[src/rtl/pipeline_hazard_ctrl.sv]
// Stall/flush sequencer for the 5-stage pipeline: load-use interlock, data-memory wait freeze,
// taken-branch IF/ID flush, and a saturating stall-cycle performance counter.
module pipeline_hazard_ctrl #(
    parameter int unsigned TIMEOUT = 255,
    parameter int unsigned TO_W    = 8,
    parameter int unsigned PERF_W  = 32
) (
    input  logic              clk_i,
    input  logic              rst_i,
    input  logic              IDEX_MemRead_i,
    input  logic [4:0]        IDEX_RTaddr_i,
    input  logic [4:0]        IFID_RSaddr_i,
    input  logic [4:0]        IFID_RTaddr_i,
    input  logic              branch_taken_i,
    input  logic              dmem_req_i,
    input  logic              dmem_ack_i,
    output logic              PC_hold_o,
    output logic              IFID_hold_o,
    output logic              IFID_flush_o,
    output logic              IDEX_hold_o,
    output logic              IDEX_bubble_o,
    output logic              EXMEM_hold_o,
    output logic              MEMWB_bubble_o,
    output logic              err_o,
    output logic [PERF_W-1:0] stall_cnt_o
);

    typedef enum logic [0:0] {
        StRun,
        StMemWait
    } state_e;

    localparam logic [TO_W-1:0] ToLast = TO_W'(TIMEOUT - 1);

    state_e            state_q, state_d;
    logic [TO_W-1:0]   to_cnt_q, to_cnt_d;
    logic              pend_flush_q, pend_flush_d;
    logic              err_q, err_d;
    logic [PERF_W-1:0] stall_cnt_q, stall_cnt_d;

    logic lu;
    logic miss;
    logic timeout_hit;

    logic pc_hold;
    logic ifid_hold;
    logic ifid_flush;
    logic idex_hold;
    logic idex_bubble;
    logic exmem_hold;
    logic memwb_bubble;

    assign lu = IDEX_MemRead_i && (IDEX_RTaddr_i != 5'd0) &&
                ((IDEX_RTaddr_i == IFID_RSaddr_i) || (IDEX_RTaddr_i == IFID_RTaddr_i));
    assign miss = dmem_req_i && !dmem_ack_i;

    // Forced release on the last allowed wait cycle keeps a dead memory from hanging the core.
    assign timeout_hit = (state_q == StMemWait) && !dmem_ack_i && (to_cnt_q == ToLast);

    always_comb begin
        state_d      = state_q;
        to_cnt_d     = to_cnt_q;
        pend_flush_d = pend_flush_q;
        err_d        = err_q;
        pc_hold      = 1'b0;
        ifid_hold    = 1'b0;
        ifid_flush   = 1'b0;
        idex_hold    = 1'b0;
        idex_bubble  = 1'b0;
        exmem_hold   = 1'b0;
        memwb_bubble = 1'b0;

        case (state_q)
            StRun: begin
                if (miss) begin
                    pc_hold      = 1'b1;
                    ifid_hold    = 1'b1;
                    idex_hold    = 1'b1;
                    exmem_hold   = 1'b1;
                    memwb_bubble = 1'b1;
                    state_d      = StMemWait;
                    to_cnt_d     = '0;
                    // A branch taken while frozen is flushed on the release cycle.
                    pend_flush_d = branch_taken_i;
                end else if (lu) begin
                    // Branch operands are not yet resolved; ID re-evaluates it next cycle.
                    pc_hold     = 1'b1;
                    ifid_hold   = 1'b1;
                    idex_bubble = 1'b1;
                end else if (branch_taken_i) begin
                    ifid_flush = 1'b1;
                end
            end
            StMemWait: begin
                if (dmem_ack_i || timeout_hit) begin
                    ifid_flush   = pend_flush_q;
                    pend_flush_d = 1'b0;
                    state_d      = StRun;
                    if (timeout_hit) begin
                        err_d = 1'b1;
                    end
                end else begin
                    pc_hold      = 1'b1;
                    ifid_hold    = 1'b1;
                    idex_hold    = 1'b1;
                    exmem_hold   = 1'b1;
                    memwb_bubble = 1'b1;
                    to_cnt_d     = to_cnt_q + TO_W'(1);
                end
            end
            default: begin
                state_d = StRun;
            end
        endcase
    end

    always_comb begin
        stall_cnt_d = stall_cnt_q;
        if (pc_hold && (stall_cnt_q != {PERF_W{1'b1}})) begin
            stall_cnt_d = stall_cnt_q + PERF_W'(1);
        end
    end

    always_ff @(posedge clk_i or negedge rst_i) begin
        if (!rst_i) begin
            state_q      <= StRun;
            to_cnt_q     <= '0;
            pend_flush_q <= 1'b0;
            err_q        <= 1'b0;
            stall_cnt_q  <= '0;
        end else begin
            state_q      <= state_d;
            to_cnt_q     <= to_cnt_d;
            pend_flush_q <= pend_flush_d;
            err_q        <= err_d;
            stall_cnt_q  <= stall_cnt_d;
        end
    end

    // Combinational controls are forced low for as long as reset is held.
    assign PC_hold_o      = pc_hold && rst_i;
    assign IFID_hold_o    = ifid_hold && rst_i;
    assign IFID_flush_o   = ifid_flush && rst_i;
    assign IDEX_hold_o    = idex_hold && rst_i;
    assign IDEX_bubble_o  = idex_bubble && rst_i;
    assign EXMEM_hold_o   = exmem_hold && rst_i;
    assign MEMWB_bubble_o = memwb_bubble && rst_i;
    assign err_o          = err_q;
    assign stall_cnt_o    = stall_cnt_q;

    bubble_hold_exclusive_a: assert property (
        @(posedge clk_i) disable iff (!rst_i) !(IDEX_bubble_o && IDEX_hold_o)
    );

endmodule

[config.mk]
export PLATFORM = ihp-sg13g2
export DESIGN_NAME = pipeline_hazard_ctrl
export DESIGN_NICKNAME = d
export VERILOG_FILES = /design/src/rtl/pipeline_hazard_ctrl.sv
export SDC_FILE = /design/constraint.sdc
export NUM_CORES = 1
export LEC_CHECK = 0
export BUFFER_PORTS_ARGS = -buffer_cell sg13g2_buf_2
export CAP_MARGIN = 25
export CORE_ASPECT_RATIO = 1.1
export CORE_MARGIN = 25
export CORE_UTILIZATION = 25
export CTS_BUF_LIST = sg13g2_buf_8 sg13g2_buf_16
export DETAILED_ROUTE_END_ITERATION = 8
export GPL_ROUTABILITY_DRIVEN = 0
export PLACE_DENSITY_LB_ADDON = 0.25
export SLEW_MARGIN = 20
export SYNTH_ARGS = -nofsm -noshare
export SYNTH_HDL_FRONTEND = slang
export SYNTH_SLANG_ARGS = --single-unit
[constraint.sdc]
create_clock -name clk_i -period 1.7 [get_ports clk_i]
set_input_delay 0.34 -clock clk_i [delete_from_list [all_inputs] [get_ports clk_i]]
set_output_delay 0.34 -clock clk_i [all_outputs]
set_load 0.005 [all_outputs]
; ---- Word level (Yosys, flattened, before mapping)
; Index checks and enable logic that the tools add are counted.
[word_totals]
regBits = 43
inputBits = 21
out_inout_bits = 40
elab_cells = 51
[classes]
addsub = 2
n_eq_ne = 7
mux = 19
n_bitwise = 1
n_reduce_logical = 17
[op_table]
columns = cell, count
row1 = 32-bit by 1-bit adder with 32-bit output (second input constant), 1
row2 = 32-bit != test (second input constant), 1
row3 = 8-bit 2-to-1 mux, 2
row4 = 8-bit one-hot mux with 2 select lines, 1
row5 = 1-bit 2-to-1 mux, 12
row6 = 5-bit equality test, 2
row7 = 1-bit logical AND, 10
row8 = 8-bit by 1-bit adder with 8-bit output (second input constant), 1
row9 = 8-bit equality test (second input constant), 1
row10 = 1-bit one-hot mux with 2 select lines, 4
row11 = 5-bit nonzero test, 1
row12 = 2-bit != test (second input constant), 2
row13 = 2-bit AND reduction, 2
row14 = 3-bit AND reduction, 1
row15 = 1-bit logical OR, 2
row16 = 2-bit by 1-bit != test with 1-bit output (second input constant), 1
row17 = 1-bit logical NOT, 1
row18 = 1-bit NOT, 1

; ---- Longest topological paths before layout
[logic_depth]
word_depth = 7
ltp_mapped = 8
depth_no_buf = 6

; ---- Least setup slack after synthesis
; Ideal clock, no wire load.
[synth_path]
kind = register -> output
startpoint = reg to_cnt_q[5]
endpoint = out IDEX_hold_o
t_arrival_ps = 1246
required_ps = 1360
setup_slack_ps = 114
path_stages_with_launch = 9
n_path_buf = 2
cell_sequence = dfrbpq_1 -> and4_1 -> nand4_1 -> a21oi_2 -> nand2b_1 -> buf_1 -> inv_1 -> and2_1 -> buf_1
[synth_via]
elab_chain_cells = 6
[synth_lines]
columns = element, line
row1 = start: declaration, 36  ; logic [TO_W-1:0] to_cnt_q, to_cnt_d;
row2 = start signal: assignment, 133  ; to_cnt_q <= to_cnt_d;
row3 = 8-bit equality test, 58  ; assign timeout_hit = (state_q == StMemWait) && !dmem_ack_i && (to_cnt_q == ToLast);
row4 = 1-bit logical AND, 58
row5 = 1-bit logical OR, 95  ; if (dmem_ack_i || timeout_hit) begin
row6 = 1-bit 2-to-1 mux, -
row7 = 1-bit one-hot mux with 2 select lines, -
row8 = named net exmem_hold, 50  ; logic exmem_hold;
row9 = 1-bit logical AND, -
row10 = end: declaration, 20  ; output logic IDEX_hold_o,
; The timed path passes the listed nets, and every way through them passes these cells.

; ---- Final worst setup path
[layout_path]
startpoint = in IDEX_RTaddr_i[4]
endpoint = reg stall_cnt_q[25], in the netlist stall_cnt_o[25]
[layout_via]
elab_chain_cells = 7
word_cells_on_any_way = 10
cone_classes = eq/ne (2) / mux (3) / reduce/logical (5)
[layout_lines]
columns = element, line
row1 = start: declaration, 11  ; input logic [4:0] IDEX_RTaddr_i,
row2 = 5-bit equality test / 5-bit nonzero test (equally long branches), "54, 53"
row3 = 1-bit logical OR / 1-bit logical AND (equally long branches), "54, 53"
row4 = 1-bit logical AND *, 53  ; assign lu = IDEX_MemRead_i && (IDEX_RTaddr_i != 5'd0) &&
row5 = 1-bit 2-to-1 mux *, 85  ; end else if (lu) begin
row6 = 1-bit 2-to-1 mux *, 75  ; if (miss) begin
row7 = 1-bit one-hot mux with 2 select lines *, 73  ; case (state_q)
row8 = 1-bit logical AND *, 119  ; if (pc_hold && (stall_cnt_q != {PERF_W{1'b1}})) begin
row9 = end signal: assignment, 136  ; stall_cnt_q <= stall_cnt_d;
row10 = end: declaration, 39  ; logic [PERF_W-1:0] stall_cnt_q, stall_cnt_d;
; Every way passes the cells marked *; elsewhere a longest branch is shown, timed or not.
; A chain may end at the register's enable or synchronous reset.

==> results.md <==
Timing:
- The count of endpoints failing hold in the final timing report is 0.
- Dividing the final minimum period by the clock period gives 0.921.
- The clock skew after layout is about 2.8 ps.
- At the pin with the least slew margin, the transition time is 283 ps.
- The max-slew headroom at the worst pin is 0.887.
- The number of max-fanout violations in the final report is 0.
- Setup repair after global routing left no endpoint under its margin.
- The count of final max-slew check failures is 0.
- For the final routed database, the setup TNS stands at 0 ps.
- The worst path needs 1570 ps of the cycle, external delays included.
- Based on the critical path, the design can be clocked at up to 638 MHz.
- Setup violations remaining at the end of the flow were counted as 0.

Die:
- The floorplan die area is around 32,000 sq um.
- From left edge to right edge, the die measures roughly 170 um.
- During tapcell insertion the tool placed 0 well taps.
- The die is about 180 um tall.
- The row count is 35.
- The initial utilization of the core area, before any placement, comes to 0.255.
- just over 60 I/O pins were placed.
- The placeable core region is ~16,000 sq um.

Drt:
- The number of remaining DRC errors is 0.
- Dividing the detail-routed via count by the number of cells gives 5.68.
- In this run the remaining antenna-violating nets after routing total 0.
- After detailed routing, the average wire length per cell comes to 26.8 um.
- The detailed router placed approximately 1,900 vias in this run.
- The routed wire length on Metal3 is roughly 3.8 mm.
- The number of optimization iterations in the first detailed-route pass is 4.
- The wire length on Metal4 is approximately 130 um.
- The total routed wire length on the Metal2 layer is about 5 mm.
- After the first detailed-routing iteration, the DRC count stood at 46.
- The final wirelength is about 8.9 mm.

Worst setup path:
- The data arrival time of the critical path is 1620 ps.
- The endpoint type of the worst setup path is a flip-flop.
- Traced cell by cell, the critical path runs through buf_2 -> xor2_1 -> nor3_1 -> a221oi_1 -> buf_1 -> buf_1 -> nor4_2 -> buf_8 -> nand4_1 -> xnor2_1.
- The worst setup path is launched from a primary input.
- Counting buffers and inverters, the worst setup path is 10 cells deep.
- Together, buffers and inverters on the worst path number 4.
- For the worst setup path, the data required time is roughly 1800 ps.
- The largest stage delay on the critical path is about 200 ps.
- The critical-path cell with the highest stage delay is nor4_2.
- The biggest fanout along the worst timing path is 7.
- Among the stages of the critical path, the cell type that occurs most often is buf_1.
- The gate family responsible for the most delay along the worst path is simple AND/OR/NAND/NOR gates.
- The critical path class is in -> reg.
- The number of cells on the worst reg-to-reg path is 8.

Hold path:
- The tightest min-delay check is of the reg -> reg type.
- The number of instances on the worst hold path is 1.

Logic synthesis:
- When the netlist entered floorplanning its net count stood at about 260.
- The compound-cell area share of the yosys netlist is 0.0663.
- Summing every instance area after synthesis gives between 4000 and 5000 sq um.
- The number of flip-flops and latches in the synthesized netlist is 43.
- The number of distinct library cell variants in the gate-level netlist after synthesis is 32.
- After synthesis, the largest family of logic cells by area is simple AND/OR/NAND/NOR gates.
- The share of the yosys chip area belonging to registers is 0.513.
- The number of cells produced by synthesis is 235.
- Of the total synthesized cell area, the portion taken by XOR and XNOR cells is 0.138.
- Of the post-synthesis cell area, the part taken by muxes is 0.00885.
- The average size of a mapped cell is ~17 sq um.
- The post-synthesis simple-gate area fraction is 0.240.
- For this run, the number of Yosys warnings is 1.

Clock network:
- CTS built an H-tree with a depth of 3.
- The clock net sink count is 43.
- No sink is reached through more buffers than the 2 on the longest clock path.
- The count of hold buffers inserted by post-cts repair is 0.
- The clock tree from TritonCTS is built.
- The number of clock buffers inserted by TritonCTS is 9.
- The clock latency on the worst-skew pair is 170 ps.
- The cell sitting at the root of the clock tree is a buf_8.
- The clock-pin slew on the worst setup and hold paths is roughly 30 ps.

Finish:
- The net count of the finished layout is roughly 350.
- The post-layout instance count excluding filler cells is roughly 330.
- The count of filler cells inserted in the layout is between 1,000 and 1,500.
- The number of antenna diodes in the final layout is 0.
- The fraction of the core area covered by cells at the end of the flow is 0.316.
- In the layout the commonest cells are buf_2, dfrbpq_1, buf_1.
- Leaving out fill and tap cells, the most frequent cell in the layout is buf_2.
- The final instance area is approximately 5100 sq um.
- The area of the multi-input gates is about 1900 sq um.
- The share of post-route cells with drive strength above 1 is 0.266.
- The synthesis-to-finish area growth is 23.9%.
- Across the whole layout, storage elements account for roughly 2100 sq um.

Global routing:
- The number of global-route vias before repair is about 2,000.
- The wire length of the first global-routing pass is 13.5 mm.
- In the global route stage, overall resource usage came out at 0.0388.
- After global routing the overflow that remains totals 0.
- The initial antenna violation count is 0.
- The largest net degree at the start of global routing is 9.

Placed design:
- The HPWL after detailed placement is ~7.1 mm.
- Once placement completed, the tool counted placed cells totaling roughly 310.
- The number of port buffers is 60.
- Summing all placed instances gives a cell area of between 4000 and 5000 sq um.

Power:
- In this run the static leakage power is 705 nW.
- Across the VDD grid, the largest voltage drop is 5720 uV.
- The power density over cell area is 529 nW/um^2.

Job:
- Max-cap violations in this run came to 0.

Run status:
- The run finished with clean final reports.
[logic make-up after synthesis]
group	after synthesis
xor gates and xnor gates	39
AOI/OAI and AO/OA	28
DFF	43
buffers and inverters	22
and+or+nand+nor	101
muxes	2
[registers in the layout, indices dropped and copies added (netlist names)]
| signal | count |
|---|---|
| state_q | 1 |
| stall_cnt_o | 32 |
| err_o | 1 |
| to_cnt_q | 8 |
| pend_flush_q | 1 |
[Yosys cell counts]
| library cell | number | share of area |
|---|---|---|
| dfrbpq_1 | 43 | 0.51 |
| xor2_1 | 20 | 0.071 |
| xnor2_1 | 19 | 0.067 |
| nor2_1 | 18 | 0.032 |
| nand2_1 | 16 | 0.028 |
| nand3_1 | 16 | 0.035 |
| inv_1 | 15 | 0.020 |
| o21ai_1 | 15 | 0.033 |
| nor3_1 | 11 | 0.024 |
| nand4_1 | 10 | 0.027 |
| a21oi_1 | 8 | 0.018 |
| and2_1 | 6 | 0.013 |
| nand2b_1 | 6 | 0.013 |
| buf_1 | 4 | 0.0071 |
| and4_2 | 3 | 0.012 |
| nor4_2 | 3 | 0.016 |
| a22oi_1 | 2 | 0.0053 |
| and4_1 | 2 | 0.0071 |
| buf_2 | 2 | 0.0044 |
| mux2_1 | 2 | 0.0088 |
| nor4_1 | 2 | 0.0053 |
| or4_1 | 2 | 0.0071 |
| a21o_1 | 1 | 0.0031 |
| a21oi_2 | 1 | 0.0035 |
| a221oi_1 | 1 | 0.0035 |
| and3_1 | 1 | 0.0031 |
| inv_2 | 1 | 0.0018 |
| nand3b_1 | 1 | 0.0031 |
| nor2b_1 | 1 | 0.0022 |
| nor3_2 | 1 | 0.0040 |
| or3_2 | 1 | 0.0035 |
| or4_2 | 1 | 0.0040 |
[per-layer routing]
layer | vias to the layer above | global-route usage | share of wire
Metal2 | 826 | 0.0987 | 0.55
Metal1 | 1031 | - | -
Metal4 | 3 | 0 | 0.014
Metal3 | 19 | 0.0604 | 0.43
Metal5 | - | 0 | 0.0014
[path summary, 6_finish.rpt]
kind / start / end / slack, ps
worst max-delay path: IDEX_RTaddr_i[4] / stall_cnt_o[25] / 130
worst min-delay path: stall_cnt_o[8] / stall_cnt_o[8] / 290
worst max register to register: stall_cnt_o[5] / stall_cnt_o[25] / 200
worst min register to register: stall_cnt_o[8] / stall_cnt_o[8] / 290
max in group asynchronous: rst_i / stall_cnt_o[2] / 620
min in group asynchronous: rst_i / stall_cnt_o[21] / 410
[final cells by class]
cell class | instances | share of cell area
Clock inverter | 5 | 0.00536
Sequential cell | 43 | 0.415
Inverter | 16 | 0.0175
Multi-Input combinational cell | 170 | 0.367
Clock buffer | 9 | 0.0418
Timing Repair Buffer | 88 | 0.153
[timing repair]
action | 4_1_cts | 5_1_grt
setup buffers | 0 | 5
endpoints found under the setup margin | 0 | 8
gates resized for setup | 0 | 2
[per-stage QoR]
stage,hold slack (ps),power (W),setup slack [ps]
CTS,292,0.00271,70.3
global placement,280,0.00203,54.0
global route,301,0.00282,2.27
detailed placement,285,0.00203,35.1
finish,287,0.00269,134
floorplan,267,0.00183,114
[power by group]
part | switching (W) | internal [W]
combinational | 0.000213 | 0.000188
sequential | 0.0000816 | 0.00154
clock | 0.000270 | 0.000398
No activity file was read; power rests on OpenSTA's default activity.
